<file path="src/rtl/election_pkg.sv">
// Shared definitions for the election house controller: FSM states,
// owner encoding (matches the house drawer's player colours) and defaults.
package election_pkg;

  localparam int unsigned CAPTURE_FRAMES_DEF  = 60;
  localparam int unsigned COOLDOWN_FRAMES_DEF = 180;
  localparam int unsigned MAX_SCORE_DEF       = 15;

  localparam logic [1:0] OWNER_NONE = 2'b00;
  localparam logic [1:0] OWNER_P1   = 2'b01;
  localparam logic [1:0] OWNER_P2   = 2'b10;

  typedef enum logic [2:0] {
    ST_IDLE,
    ST_CAPTURING,
    ST_AWARD,
    ST_COOLDOWN,
    ST_LOCKED
  } state_e;

  // Bits needed to hold max(a, b) - 1, never less than one.
  function automatic int unsigned progress_width(input int unsigned a, input int unsigned b);
    int unsigned m;
    m = (a > b) ? a : b;
    return (m <= 1) ? 1 : $clog2(m);
  endfunction

endpackage

</file>
<file path="src/rtl/election_frame_timer.sv">
// Frame-based progress counter shared by the capture and cooldown phases;
// flags when the count sits on the caller-selected terminal value.
module election_frame_timer #(
  parameter int unsigned WIDTH = 9
) (
  input  logic             clk,
  input  logic             reset,
  input  logic             clear,
  input  logic             count,
  input  logic [WIDTH-1:0] term,
  output logic [WIDTH-1:0] progress,
  output logic             at_term
);

  logic [WIDTH-1:0] progress_q;
  logic [WIDTH-1:0] progress_d;

  always_comb begin
    progress_d = progress_q;
    if (clear) begin
      progress_d = '0;
    end else if (count) begin
      progress_d = progress_q + WIDTH'(1);
    end
  end

  always_ff @(posedge clk) begin
    if (reset) begin
      progress_q <= '0;
    end else begin
      progress_q <= progress_d;
    end
  end

  assign progress = progress_q;
  assign at_term  = (progress_q == term);

endmodule

</file>
<file path="src/rtl/election_house_ctrl.sv">
// Level-vote house: a player holds the house for a number of frames to
// score a vote, after which the house cools down; first to the max wins.
module election_house_ctrl
  import election_pkg::*;
#(
  parameter int unsigned CAPTURE_FRAMES  = CAPTURE_FRAMES_DEF,
  parameter int unsigned COOLDOWN_FRAMES = COOLDOWN_FRAMES_DEF,
  parameter int unsigned MAX_SCORE       = MAX_SCORE_DEF
) (
  input  logic       clk,
  input  logic       reset,
  input  logic       startOfFrame,
  input  logic       enable,
  input  logic       p1Inside,
  input  logic       p2Inside,
  input  logic       p1Req,
  input  logic       p2Req,
  output logic       coolingDown,
  output logic       capturing,
  output logic [1:0] owner,
  output logic [8:0] progress,
  output logic       vote1,
  output logic       vote2,
  output logic [3:0] score1,
  output logic [3:0] score2,
  output logic [1:0] winner
);

  if (CAPTURE_FRAMES == 0 || CAPTURE_FRAMES > 511) begin : g_bad_capture
    $error("CAPTURE_FRAMES must be within 1..511");
  end
  if (COOLDOWN_FRAMES == 0 || COOLDOWN_FRAMES > 511) begin : g_bad_cooldown
    $error("COOLDOWN_FRAMES must be within 1..511");
  end
  if (MAX_SCORE == 0 || MAX_SCORE > 15) begin : g_bad_score
    $error("MAX_SCORE must be within 1..15");
  end

  localparam int unsigned PW = progress_width(CAPTURE_FRAMES, COOLDOWN_FRAMES);
  localparam logic [PW-1:0] CAP_TERM  = PW'(CAPTURE_FRAMES - 1);
  localparam logic [PW-1:0] COOL_TERM = PW'(COOLDOWN_FRAMES - 1);
  localparam logic [3:0]    MAX_S     = 4'(MAX_SCORE);

  state_e     state_q, state_d;
  logic [1:0] owner_q, owner_d;
  logic [1:0] winner_q, winner_d;
  logic [3:0] score1_q, score1_d;
  logic [3:0] score2_q, score2_d;
  logic       ptr_q, ptr_d;
  logic       vote1_q, vote1_d;
  logic       vote2_q, vote2_d;
  logic       capturing_q, capturing_d;
  logic       cooling_q, cooling_d;

  logic          tmr_clear, tmr_count, tmr_at_term;
  logic [PW-1:0] tmr_term, tmr_progress;

  logic elig1, elig2, own_hold, other_in;

  election_frame_timer #(
    .WIDTH (PW)
  ) u_timer (
    .clk      (clk),
    .reset    (reset),
    .clear    (tmr_clear),
    .count    (tmr_count),
    .term     (tmr_term),
    .progress (tmr_progress),
    .at_term  (tmr_at_term)
  );

  always_comb begin
    elig1    = p1Req && p1Inside && enable;
    elig2    = p2Req && p2Inside && enable;
    own_hold = (owner_q == OWNER_P1) ? (p1Inside && p1Req) : (p2Inside && p2Req);
    other_in = (owner_q == OWNER_P1) ? p2Inside : p1Inside;

    state_d   = state_q;
    owner_d   = owner_q;
    winner_d  = winner_q;
    score1_d  = score1_q;
    score2_d  = score2_q;
    ptr_d     = ptr_q;
    vote1_d   = 1'b0;
    vote2_d   = 1'b0;
    tmr_clear = 1'b0;
    tmr_count = 1'b0;
    tmr_term  = CAP_TERM;

    case (state_q)
      ST_IDLE: begin
        tmr_clear = 1'b1;
        // ptr_q low favours player 1 when both are eligible together.
        if (elig1 && !(elig2 && ptr_q)) begin
          state_d = ST_CAPTURING;
          owner_d = OWNER_P1;
        end else if (elig2) begin
          state_d = ST_CAPTURING;
          owner_d = OWNER_P2;
        end
      end
      ST_CAPTURING: begin
        if (!(own_hold && enable)) begin
          state_d   = ST_IDLE;
          owner_d   = OWNER_NONE;
          tmr_clear = 1'b1;
        end else if (startOfFrame && !other_in) begin
          if (tmr_at_term) begin
            // Vote, score and winner are registered on entry to AWARD so
            // they are all visible during the single AWARD cycle.
            state_d   = ST_AWARD;
            tmr_clear = 1'b1;
            ptr_d     = ~ptr_q;
            if (owner_q == OWNER_P1) begin
              vote1_d  = 1'b1;
              score1_d = (score1_q == MAX_S) ? score1_q : score1_q + 4'd1;
              if (score1_d == MAX_S && winner_q == OWNER_NONE) winner_d = OWNER_P1;
            end else begin
              vote2_d  = 1'b1;
              score2_d = (score2_q == MAX_S) ? score2_q : score2_q + 4'd1;
              if (score2_d == MAX_S && winner_q == OWNER_NONE) winner_d = OWNER_P2;
            end
          end else begin
            tmr_count = 1'b1;
          end
        end
      end
      ST_AWARD: begin
        tmr_clear = 1'b1;
        state_d   = (winner_q != OWNER_NONE) ? ST_LOCKED : ST_COOLDOWN;
      end
      ST_COOLDOWN: begin
        tmr_term = COOL_TERM;
        if (enable && startOfFrame) begin
          if (tmr_at_term) begin
            state_d   = ST_IDLE;
            owner_d   = OWNER_NONE;
            tmr_clear = 1'b1;
          end else begin
            tmr_count = 1'b1;
          end
        end
      end
      ST_LOCKED: begin
        tmr_clear = 1'b1;
        owner_d   = winner_q;
      end
      default: begin
        state_d   = ST_IDLE;
        owner_d   = OWNER_NONE;
        tmr_clear = 1'b1;
      end
    endcase

    capturing_d = (state_d == ST_CAPTURING);
    cooling_d   = (state_d == ST_COOLDOWN) || (state_d == ST_LOCKED);
  end

  always_ff @(posedge clk) begin
    if (reset) begin
      state_q     <= ST_IDLE;
      owner_q     <= OWNER_NONE;
      winner_q    <= OWNER_NONE;
      score1_q    <= '0;
      score2_q    <= '0;
      ptr_q       <= 1'b0;
      vote1_q     <= 1'b0;
      vote2_q     <= 1'b0;
      capturing_q <= 1'b0;
      cooling_q   <= 1'b0;
    end else begin
      state_q     <= state_d;
      owner_q     <= owner_d;
      winner_q    <= winner_d;
      score1_q    <= score1_d;
      score2_q    <= score2_d;
      ptr_q       <= ptr_d;
      vote1_q     <= vote1_d;
      vote2_q     <= vote2_d;
      capturing_q <= capturing_d;
      cooling_q   <= cooling_d;
    end
  end

  always_comb begin
    progress           = '0;
    progress[PW-1:0]   = tmr_progress;
  end

  assign coolingDown = cooling_q;
  assign capturing   = capturing_q;
  assign owner       = owner_q;
  assign vote1       = vote1_q;
  assign vote2       = vote2_q;
  assign score1      = score1_q;
  assign score2      = score2_q;
  assign winner      = winner_q;

endmodule

</file>
<file path="config.mk">
export PLATFORM = asap7
export DESIGN_NAME = election_house_ctrl
export DESIGN_NICKNAME = d
export VERILOG_FILES = /design/src/rtl/election_pkg.sv /design/src/rtl/election_frame_timer.sv /design/src/rtl/election_house_ctrl.sv
export SDC_FILE = /design/constraint.sdc
export NUM_CORES = 1
export LEC_CHECK = 0
export BUFFER_PORTS_ARGS = -buffer_cell BUFx2_ASAP7_75t_R
export CELL_PAD_IN_SITES_DETAIL_PLACEMENT = 0
export CELL_PAD_IN_SITES_GLOBAL_PLACEMENT = 1
export CORE_ASPECT_RATIO = 0.9
export CORE_MARGIN = 3
export CORE_UTILIZATION = 43
export CORNER = TC
export DETAILED_ROUTE_END_ITERATION = 10
export HOLD_SLACK_MARGIN = 5.0
export PLACE_DENSITY = 0.87
export REMOVE_ABC_BUFFERS = 1
export SLEW_MARGIN = 20
export SYNTH_ARGS = -nofsm -noshare
export SYNTH_HDL_FRONTEND = slang
export SYNTH_SLANG_ARGS = --single-unit
</file>
<file path="constraint.sdc">
# times in ps, capacitances in fF
create_clock -name clk -period 330 [get_ports clk]
set_clock_uncertainty 5 [all_clocks]
set_input_delay 49.5 -clock clk [delete_from_list [all_inputs] [get_ports clk]]
set_output_delay 49.5 -clock clk [all_outputs]
set_load 2 [all_outputs]
</file>
==> run metrics, run 1 <==
status=completed; Final Hold Viols=0; Max Freq=3240 MHz; Via density=6.51; leakage power=0.0270 uW; Most Crowded Layer GR=M2; Yosys cell types=31; M4 GRT Util=0.00989; Peak supply drop=1.90 mV; area fraction of the dominant cell type after synthesis=0.335; Clock Latency Late Sink=54 ps; CTS tree=built; share of cells above drive strength 1=0.301; Seq cells post-synth=28; Reg2Reg Depth=7; Pins Over Slew Limit=0; Vias=1928; fillers=294; Slowest Stage Delay on Critical Path=81 ps; WL final=545 um; synthesized cell area=24.4 um^2; M3 Usage GRT=0.0692; GP Congestion=0.546; I/O pin total=33; all-layer global routing usage=0.0361; Crit. End Element=register; Hold Path End=score2[3]$_SDFFE_PP0P_; Post-Place Cells=292; Hold WC Path Type=input pin to register; total power=162 uW; GR Layer Usage M2=0.0815; yosys warns=1; Reg clk slew, reported paths=51 ps; CTS resizes=0; total CTS buffers=3; kind of critical path=register to register; ANT cells=0; Logic pwr share=0.108; CP delay by family, top=simple AND/OR/NAND/NOR gates; P_sw=43.3 uW; DR DRC count=0; GR Overflow Total=0; die area=183 um^2; CTS max path bufs=2; Num Clock Sinks=28; RSZ-0062 raised after global routing=false; ANT nets after route=0; Tmin final=309 ps; slew at the pin closest to its max-slew limit=72.0 ps; cell area power density=5670 nW/um^2; Post-Layout Cell Count=296; hold_buf cts=0; cell accounting for the most synthesized area=DFFHQNx1; pin count of the biggest net entering global routing=21; DR WL/cell=1.84 um; Post-Synthesis Mean Instance Area=0.118 um^2; Max FO, Critical Path=20; Primary FF master, synth=DFFHQNx1; worst path bufs/invs=2; root buf cell=BUFx2; core outline area=53.2 um^2; final cycle utilization of the critical path=0.935; Post-CTS Repair Setup Buffers=0; CTS H-tree depth=1; Worst setup SP type=register; vias in the first global route=1745; worst r2r src=state_q[0]$_SDFF_PP0_; I/O Buffers=31; Post-Synthesis Cells=206; Max Cap Viol=0; Pre-antenna DRT Iters=4; Worst EP required=364 ps; Final Util=0.538; clock power share=0.266; count leader, synth=INVx1; Die Y=13.1 um; final worst slack=21.3 ps; Die Width=13.9 um; Slew headroom=0.775; cell count of the worst hold path=2; sequential share of the synthesized area=0.335; Pint=119 uW; r2r setup slk=21 ps; final setup fails=0; Switching Fraction=0.267; Seq pwr share=0.627; Post-Place Worst Slack=28.2 ps; most instantiated cells after synthesis=INVx1, DFFHQNx1, OR3x1; first-pass GRT wire length=877 um; Worst Path Arrival=343 ps; HPWL after detailed placement=442 um; CP Cell Sequence=INVx2 > AND5x1 > AOI21x1 > OR4x1 > BUFx6f > OR4x1 > AOI21x1; CP max stage cell=DFFHQNx1; Hold Crit Start=reset; DRT iter0 DRCs=53; Initial Util=0.458; FF-to-FF End=score2[3]$_SDFFE_PP0P_; post-synthesis async set-or-reset flop share=0; top post-synthesis cells by area=DFFHQNx1, OR3x1, AO21x1; Nets=255; Layout area overhead=17.5%; row count=25
[cell usage in the layout (no fill, tap or decap), types with 4 or more instances in the layout]
master and n:
BUFx2 34, INVx1 32, DFFHQNx1 28, OR3x1 18, AO21x1 16, AND3x1 14
AOI21x1 12, NAND2x1 11, OR4x1 11, OAI21x1 10, BUFx3 10, NOR2x1 7
AND2x2 7, OR2x2 5, OA211x2 5, OR5x1 4
[flip-flops by register name, summed over array words and instances (netlist names)]
name,flops
capturing,1
coolingDown,1
owner,2
ptr_q,1
score1,4
score2,4
state_q,3
u_timer.progress,8
vote1,1
vote2,1
winner,2
[per-layer routing]
layer / vias up / routed length [um] / part of all wire
M1: 799 / - / -
M2: 994 / 210 / 0.39
M3: 112 / 258 / 0.47
M4: 23 / 52 / 0.095
M5: 0 / 24 / 0.044
M6: 0 / 0 / 0
M7: - / 0 / 0
[kinds of logic after synthesis]
family,count (synthesis),synth area share
buffers and inverters,42,0.0999
DFF,28,0.335
other,1,0.00180
xor gates and xnor gates,1,0.00658
AOI/OAI and AO/OA,51,0.242
and+or+nand+nor,83,0.315
[power by group through the flow]
stage / logic (uW) / clock network [uW] / registers, uW
6_report: 17.5 / 43.1 / 102
5_1_grt: 18.5 / 46.8 / 102
4_1_cts: 17.5 / 44.6 / 102
3_5_place_dp: 17.5 / 0 / 106
3_3_place_gp: 17.5 / 0 / 106
2_1_floorplan: 10.5 / 0 / 107
[through the flow]
stage                     setup TNS, ps  area [um^2]  hold slack [ps]
after floorplan                    -264         23.6             39.2
after global placement                0         28.3             52.7
after detailed placement              0         28.3             53.2
after CTS                             0         28.6             13.4
after global routing                  0         28.6             13.6
final                                 0         28.6             13.8
[area by class of cell]
type | count | area [um^2] | area share
clock inverters | 1 | 0.0729 | 0.00255
repair buffers | 42 | 3.28 | 0.115
well taps | 50 | 1.46 | 0.0509
multi-input cells | 135 | 13.7 | 0.479
inverters | 36 | 1.66 | 0.0581
tie cells | 1 | 0.0437 | 0.00153
clock buffers | 3 | 0.219 | 0.00764
flip-flops and latches | 28 | 8.16 | 0.285
[worst register-to-register path, stage by stage, from the launching register on]
cell and delay (ps):
DFFHQNx1 81, INVx2 22, AND5x1 48, AOI21x1 12, OR4x1 37, BUFx6f 28, OR4x1 47, AOI21x1 13
[how the worst max path moves through the flow]
| stage | start | endpoint | slack [ps] | cells after the start |
|---|---|---|---|---|
| after CTS | state_q[0]$_SDFF_PP0_ | winner[0]$_SDFFE_PP0P_ | 25 | 7 |
| final | state_q[0]$_SDFF_PP0_ | score2[3]$_SDFFE_PP0P_ | 21 | 7 |
| after global routing | state_q[0]$_SDFF_PP0_ | score2[3]$_SDFFE_PP0P_ | 12 | 7 |
| after floorplan | state_q[2]$_SDFF_PP0_ | ptr_q$_SDFFE_PP0P_ | -32 | 6 |
| after detailed placement | p1Inside | winner[0]$_SDFFE_PP0P_ | 28 | 8 |
| after global placement | p1Inside | winner[0]$_SDFFE_PP0P_ | 29 | 8 |
Note: power is estimated with default switching activity, not from simulation.
==> run 2: changes to the inputs <==
--- a/config.mk
+++ b/config.mk
@@ -13,10 +13,12 @@
 export CORE_UTILIZATION = 43
 export CORNER = TC
 export DETAILED_ROUTE_END_ITERATION = 10
+export GPL_TIMING_DRIVEN = 0
 export HOLD_SLACK_MARGIN = 5.0
 export PLACE_DENSITY = 0.87
 export REMOVE_ABC_BUFFERS = 1
-export SLEW_MARGIN = 20
+export SETUP_SLACK_MARGIN = 30.0
+export SLEW_MARGIN = 15
 export SYNTH_ARGS = -nofsm -noshare
 export SYNTH_HDL_FRONTEND = slang
 export SYNTH_SLANG_ARGS = --single-unit
==> run metrics, run 2 (synthesis results as in run 1) <==
Largest register FFs=8 (unchanged); Reg clk slew, reported paths=52 ps (about the same); final worst slack=32.5 ps (+11.2 ps); hold_buf cts=0 (unchanged); Worst Setup SP=state_q[0]$_SDFF_PP0_; DR DRC count=0 (unchanged); Pins Over Slew Limit=0 (unchanged); first-pass GRT wire length=890 um (+1.5%); Clock Latency Late Sink=54 ps (about the same); I/O Buffers=31 (unchanged); CTS max path bufs=2 (unchanged); commonest non-fill, non-tap cell in the layout=BUFx2; DR WL/cell=1.93 um (+5.0%); Final Hold Viols=0 (unchanged); Post-Layout Cell Count=300 (+1.4%); FF-to-FF End=score2[3]$_SDFFE_PP0P_; post-route cell area=29.3 um^2 (+2.2%); Die Y=13.1 um (unchanged); Num Clock Sinks=28 (unchanged); Die Width=13.9 um (unchanged); Pint=119 uW (+0.13%); r2r setup slk=33 ps (+11 ps); P_sw=42.6 uW (-1.7%); Post-Place Worst Slack=-67.1 ps (-95.3 ps); Initial Util=0.458 (unchanged); all-layer global routing usage=0.0370 (+0.000880); Worst EP required=364 ps (about the same); Reg2Reg Depth=6 (-1); Sequential cell area=8.22 um^2 (+0.71%); multi-input logic area=14.2 um^2 (+3.2%); vias in the first global route=1750 (+0.29%); Max Freq=3360 MHz (+3.8%); final cycle utilization of the critical path=0.901 (-0.0339); row count=25 (unchanged); Tmin final=297 ps (-11.2 ps); fillers=297 (+1.0%); status=completed; Worst setup SP type=register; CTS H-tree depth=1 (unchanged); Pre-antenna DRT Iters=4 (unchanged); share of cells above drive strength 1=0.348 (+0.0472); Slew headroom=0.746 (-0.0293); GP Congestion=0.531 (-2.8%); root buf cell=BUFx2; Cell Area, Placed=27.3 um^2 (-3.6%); clock power share=0.260 (-0.006); worst r2r src=state_q[0]$_SDFF_PP0_; Max Cap Viol=0 (unchanged); ANT nets after route=0 (unchanged); Vias=2019 (+4.7%); HPWL after detailed placement=421 um (-4.7%); leakage power=0.0280 uW (+3.6%); Switching Fraction=0.264 (-0.00358); final setup fails=0 (unchanged); Seq pwr share=0.632 (+0.005); kind of critical path=register to register; Layout area overhead=20.1%; CTS tree=built; die area=183 um^2 (unchanged); Hold WC Path Type=input pin to register; slew at the pin closest to its max-slew limit=81.4 ps (+9.37 ps); total power=162 uW (-0.35%); Nets=259 (+1.6%); pin count of the biggest net entering global routing=17 (-19%); Peak supply drop=1.73 mV (-9.4%); Crit. End Element=register; Logic pwr share=0.109 (about the same); Max FO, Critical Path=7 (-65%); Post-Place Cells=281 (-3.8%); GR Overflow Total=0 (unchanged); cell area power density=5520 nW/um^2 (-2.5%); CP Capture Point=score2[3]$_SDFFE_PP0P_; DRT iter0 DRCs=42 (-21%); core outline area=53.2 um^2 (unchanged); total CTS buffers=3 (unchanged); Via density=6.73 (+3.3%); RSZ-0062 raised after global routing=true; I/O pin total=33 (unchanged); Worst Path Arrival=332 ps (-11 ps); ANT cells=0 (unchanged); commonest non-fill, non-tap cells in the layout=BUFx2, INVx1, DFFHQNx1; WL final=580 um (+6.4%)
## run 2: worst max-delay path, cell delays in order, from the launching register on
cell	delay (ps)
DFFHQNx2	83
INVx2	17
AND5x2	45
AOI21x1	17
OR4x2	58
OR4x1	43
AOI21x1	13
## run 2: how the worst min path moves through the flow
stage / start / end / cells after the start
after global routing: reset / score2[3]$_SDFFE_PP0P_ / 2
after CTS: reset / score2[3]$_SDFFE_PP0P_ / 2
after detailed placement: winner[1]$_SDFFE_PP0P_ / winner[1]$_SDFFE_PP0P_ / 1
after global placement: winner[1]$_SDFFE_PP0P_ / winner[1]$_SDFFE_PP0P_ / 1
after floorplan: reset / score1[3]$_SDFFE_PP0P_ / 1
final: reset / score2[3]$_SDFFE_PP0P_ / 2
## run 2: per-layer routing
layer / global-route usage / wire length (um) / vias to the layer above
M1: - / - / 813
M3: 0.0688 / 270 / 129
M7: 0 / 0 / -
M2: 0.0867 / 224 / 1053
M5: 0.0123 / 21 / 0
M4: 0.0107 / 64 / 24
M6: 0 / 0 / 0
## run 2: area by class of cell
class | instances | area share
Clock buffer | 3 | 0.00747
Clock inverter | 1 | 0.00249
Inverter | 36 | 0.0578
Multi-Input combinational cell | 137 | 0.484
Sequential cell | 28 | 0.281
Tap cell | 50 | 0.0498
Tie cell | 1 | 0.00149
Timing Repair Buffer | 44 | 0.116
## run 2: what timing repair did
| item | CTS | global route |
|---|---|---|
| gates cloned | 2 | 0 |
| pin swaps | 3 | 3 |
| endpoints found under the setup margin | 23 | 16 |
| endpoints found under the hold margin | 0 | 0 |
| gates resized for setup | 7 | 4 |
| setup buffers | 8 | 5 |
## run 2: metrics by stage
step / hold WS (ps) / TNS, ps / utilization
2_1_floorplan: 39.2 / -264 / -
6_report: 15.4 / 0 / 0.550
3_3_place_gp: 51.1 / -695 / 0.513
3_5_place_dp: 52.3 / -716 / 0.513
4_1_cts: 14.9 / 0 / 0.538
5_1_grt: 12.9 / 0 / 0.550
## run 2: power groups by stage
stage / sequential [uW] / combinational (uW) / clock [uW]
floorplan: 107 / 10.5 / 0
global placement: 107 / 15.5 / 0
detailed placement: 107 / 15.5 / 0
CTS: 102 / 16.7 / 43.9
global route: 102 / 18.4 / 46.0
finish: 102 / 17.6 / 42.0
==> run 3: changes to the inputs <==
--- a/config.mk
+++ b/config.mk
@@ -10,12 +10,12 @@
 export CELL_PAD_IN_SITES_GLOBAL_PLACEMENT = 1
 export CORE_ASPECT_RATIO = 0.9
 export CORE_MARGIN = 3
-export CORE_UTILIZATION = 43
+export CORE_UTILIZATION = 46
 export CORNER = TC
 export DETAILED_ROUTE_END_ITERATION = 10
 export GPL_TIMING_DRIVEN = 0
 export HOLD_SLACK_MARGIN = 5.0
-export PLACE_DENSITY = 0.87
+export PLACE_DENSITY = 0.83
 export REMOVE_ABC_BUFFERS = 1
 export SETUP_SLACK_MARGIN = 30.0
 export SLEW_MARGIN = 15
==> constraint.sdc (replaced) <==
# times in ps, capacitances in fF
create_clock -name clk -period 376 [get_ports clk]
set_clock_uncertainty 5 [all_clocks]
set_input_delay 56.4 -clock clk [delete_from_list [all_inputs] [get_ports clk]]
set_output_delay 56.4 -clock clk [all_outputs]
set_load 2 [all_outputs]
==> run metrics, run 3 (synthesis results as in run 1) <==
status=completed; I/O pin total=33 (unchanged); Num Clock Sinks=28 (unchanged); Vias=1891 (-6.3%); pin count of the biggest net entering global routing=17 (unchanged); ANT cells=0 (unchanged); Crit. End Element=register; CTS tree=built; r2r setup slk=37 ps (+5 ps); Die Width=13.7 um (-1.9%); Max Cap Viol=0 (unchanged); die area=176 um^2 (-3.7%); Die Y=12.9 um (-1.8%); Final Hold Viols=0 (unchanged); total CTS buffers=3 (unchanged); Worst setup SP type=register; Worst EP required=409 ps (+45 ps); CTS H-tree depth=1 (unchanged); vias in the first global route=1671 (-4.5%); WL final=553 um (-4.7%); Slowest Stage Delay on Critical Path=87 ps (+4 ps); first-pass GRT wire length=865 um (-2.8%); final cycle utilization of the critical path=0.900 (-0.00103); Fin Hold WS=22.0 ps (+6.56 ps); leakage power=0.0249 uW (-11%); DR DRC count=0 (unchanged); Via density=6.66 (-1.1%); share of cells above drive strength 1=0.275 (-0.0726); worst r2r src=state_q[2]$_SDFF_PP0_; Fin Setup TNS=0 ps (unchanged); GR Overflow Total=0 (unchanged); Largest register FFs=8 (unchanged); Pre-antenna DRT Iters=3 (-1); Clock Latency Late Sink=54 ps (about the same); ANT nets after route=0 (unchanged); FF-to-FF End=score1[3]$_SDFFE_PP0P_; I/O Buffers=31 (unchanged); DRT iter0 DRCs=41 (-2.4%); Hold Crit Start=reset; Initial Util=0.494 (+0.0360); DR WL M3=233 um (-14%); DR WL M4=65 um (+1.6%); Tmin final=339 ps (+41.1 ps); Post-Layout Cell Count=284 (-5.3%); all-layer global routing usage=0.0376 (+0.000617); CP Cell Sequence=INVx1 > OR3x1 > AO21x1 > OR4x2 > OR4x1 > AOI21x1; Pins Over Slew Limit=0 (unchanged); core outline area=49.3 um^2 (-7.3%); Hold WC Path Type=input pin to register; root buf cell=BUFx2; commonest non-fill, non-tap cell in the layout=BUFx2; commonest non-fill, non-tap cells in the layout=BUFx2, INVx1, DFFHQNx1; cell count of the worst hold path=2 (unchanged); slew at the pin closest to its max-slew limit=94.3 ps (+12.9 ps); HPWL after detailed placement=431 um (+2.3%); DR top layer=M5; Hold Path End=state_q[0]$_SDFF_PP0_; Slew headroom=0.705 (-0.0404); row count=24 (-4.0%); worst path bufs/invs=1 (unchanged); hold_buf cts=0 (unchanged); Max FO, Critical Path=11 (+4); CP max stage cell=DFFHQNx2; RSZ-0062 raised after global routing=false; final setup fails=0 (unchanged); CTS max path bufs=2 (unchanged); Layout area overhead=13.6%; DR WL/cell=1.95 um (+0.72%); kind of critical path=register to register; M2 wire length=236 um (+5.4%); cell area power density=5080 nW/um^2 (-8.0%); Reg clk slew, reported paths=50 ps (-2 ps); Post-Place Cells=279 (-0.71%); Worst Path Arrival=372 ps (+40 ps); Reg2Reg Depth=6 (unchanged); Peak supply drop=1.46 mV (-15%); Nets=245 (-5.4%); Max Freq=2950 MHz (-12%); CP delay by family, top=simple AND/OR/NAND/NOR gates; GP Congestion=0.522 (-1.6%)
-- run 3: layout make-up --
type | instances | area, um^2
Sequential cell | 28 | 8.18
Tie cell | 1 | 0.0437
Fill cell | 294 | 21.7
Clock buffer | 3 | 0.219
Tap cell | 48 | 1.40
Multi-Input combinational cell | 136 | 13.8
Inverter | 36 | 1.66
Clock inverter | 1 | 0.0729
Timing Repair Buffer | 31 | 2.26
-- run 3: what timing repair did --
item | in CTS | in global routing
resized for setup | 2 | 0
setup buffers | 0 | 0
hold endpoints to repair | 0 | 0
setup endpoints to repair | 14 | 0
-- run 3: layer usage --
metal  up-vias  global-route usage
M1         782                   -
M2         987              0.0915
M3         104              0.0654
M4          18              0.0194
M5           0             0.00665
M6           0                   0
M7           -                   0
-- run 3: through the flow --
step	power, uW	utilization	setup slack [ps]	area (um^2)
after floorplan	103	-	14.3	23.6
after global placement	108	0.552	-22.7	27.3
after detailed placement	108	0.552	-21.4	27.3
after CTS	142	0.561	39.0	27.7
after global routing	145	0.561	30.1	27.7
final	141	0.561	37.4	27.7
-- run 3: how the worst max path moves through the flow --
stage,start,end,slack [ps],cells past startpoint
finish,state_q[2]$_SDFF_PP0_,score1[3]$_SDFFE_PP0P_,37,6
global route,state_q[2]$_SDFF_PP0_,score1[3]$_SDFFE_PP0P_,30,6
CTS,state_q[2]$_SDFF_PP0_,score1[3]$_SDFFE_PP0P_,39,6
detailed placement,state_q[2]$_SDFF_PP0_,ptr_q$_SDFFE_PP0P_,-21,6
global placement,state_q[2]$_SDFF_PP0_,ptr_q$_SDFFE_PP0P_,-23,6
floorplan,state_q[2]$_SDFF_PP0_,ptr_q$_SDFFE_PP0P_,14,6
-- run 3: where the power goes --
group          switching [uW]  internal (uW)
clock                    27.5           9.51
combinational            8.22           5.61
sequential               1.48           88.3
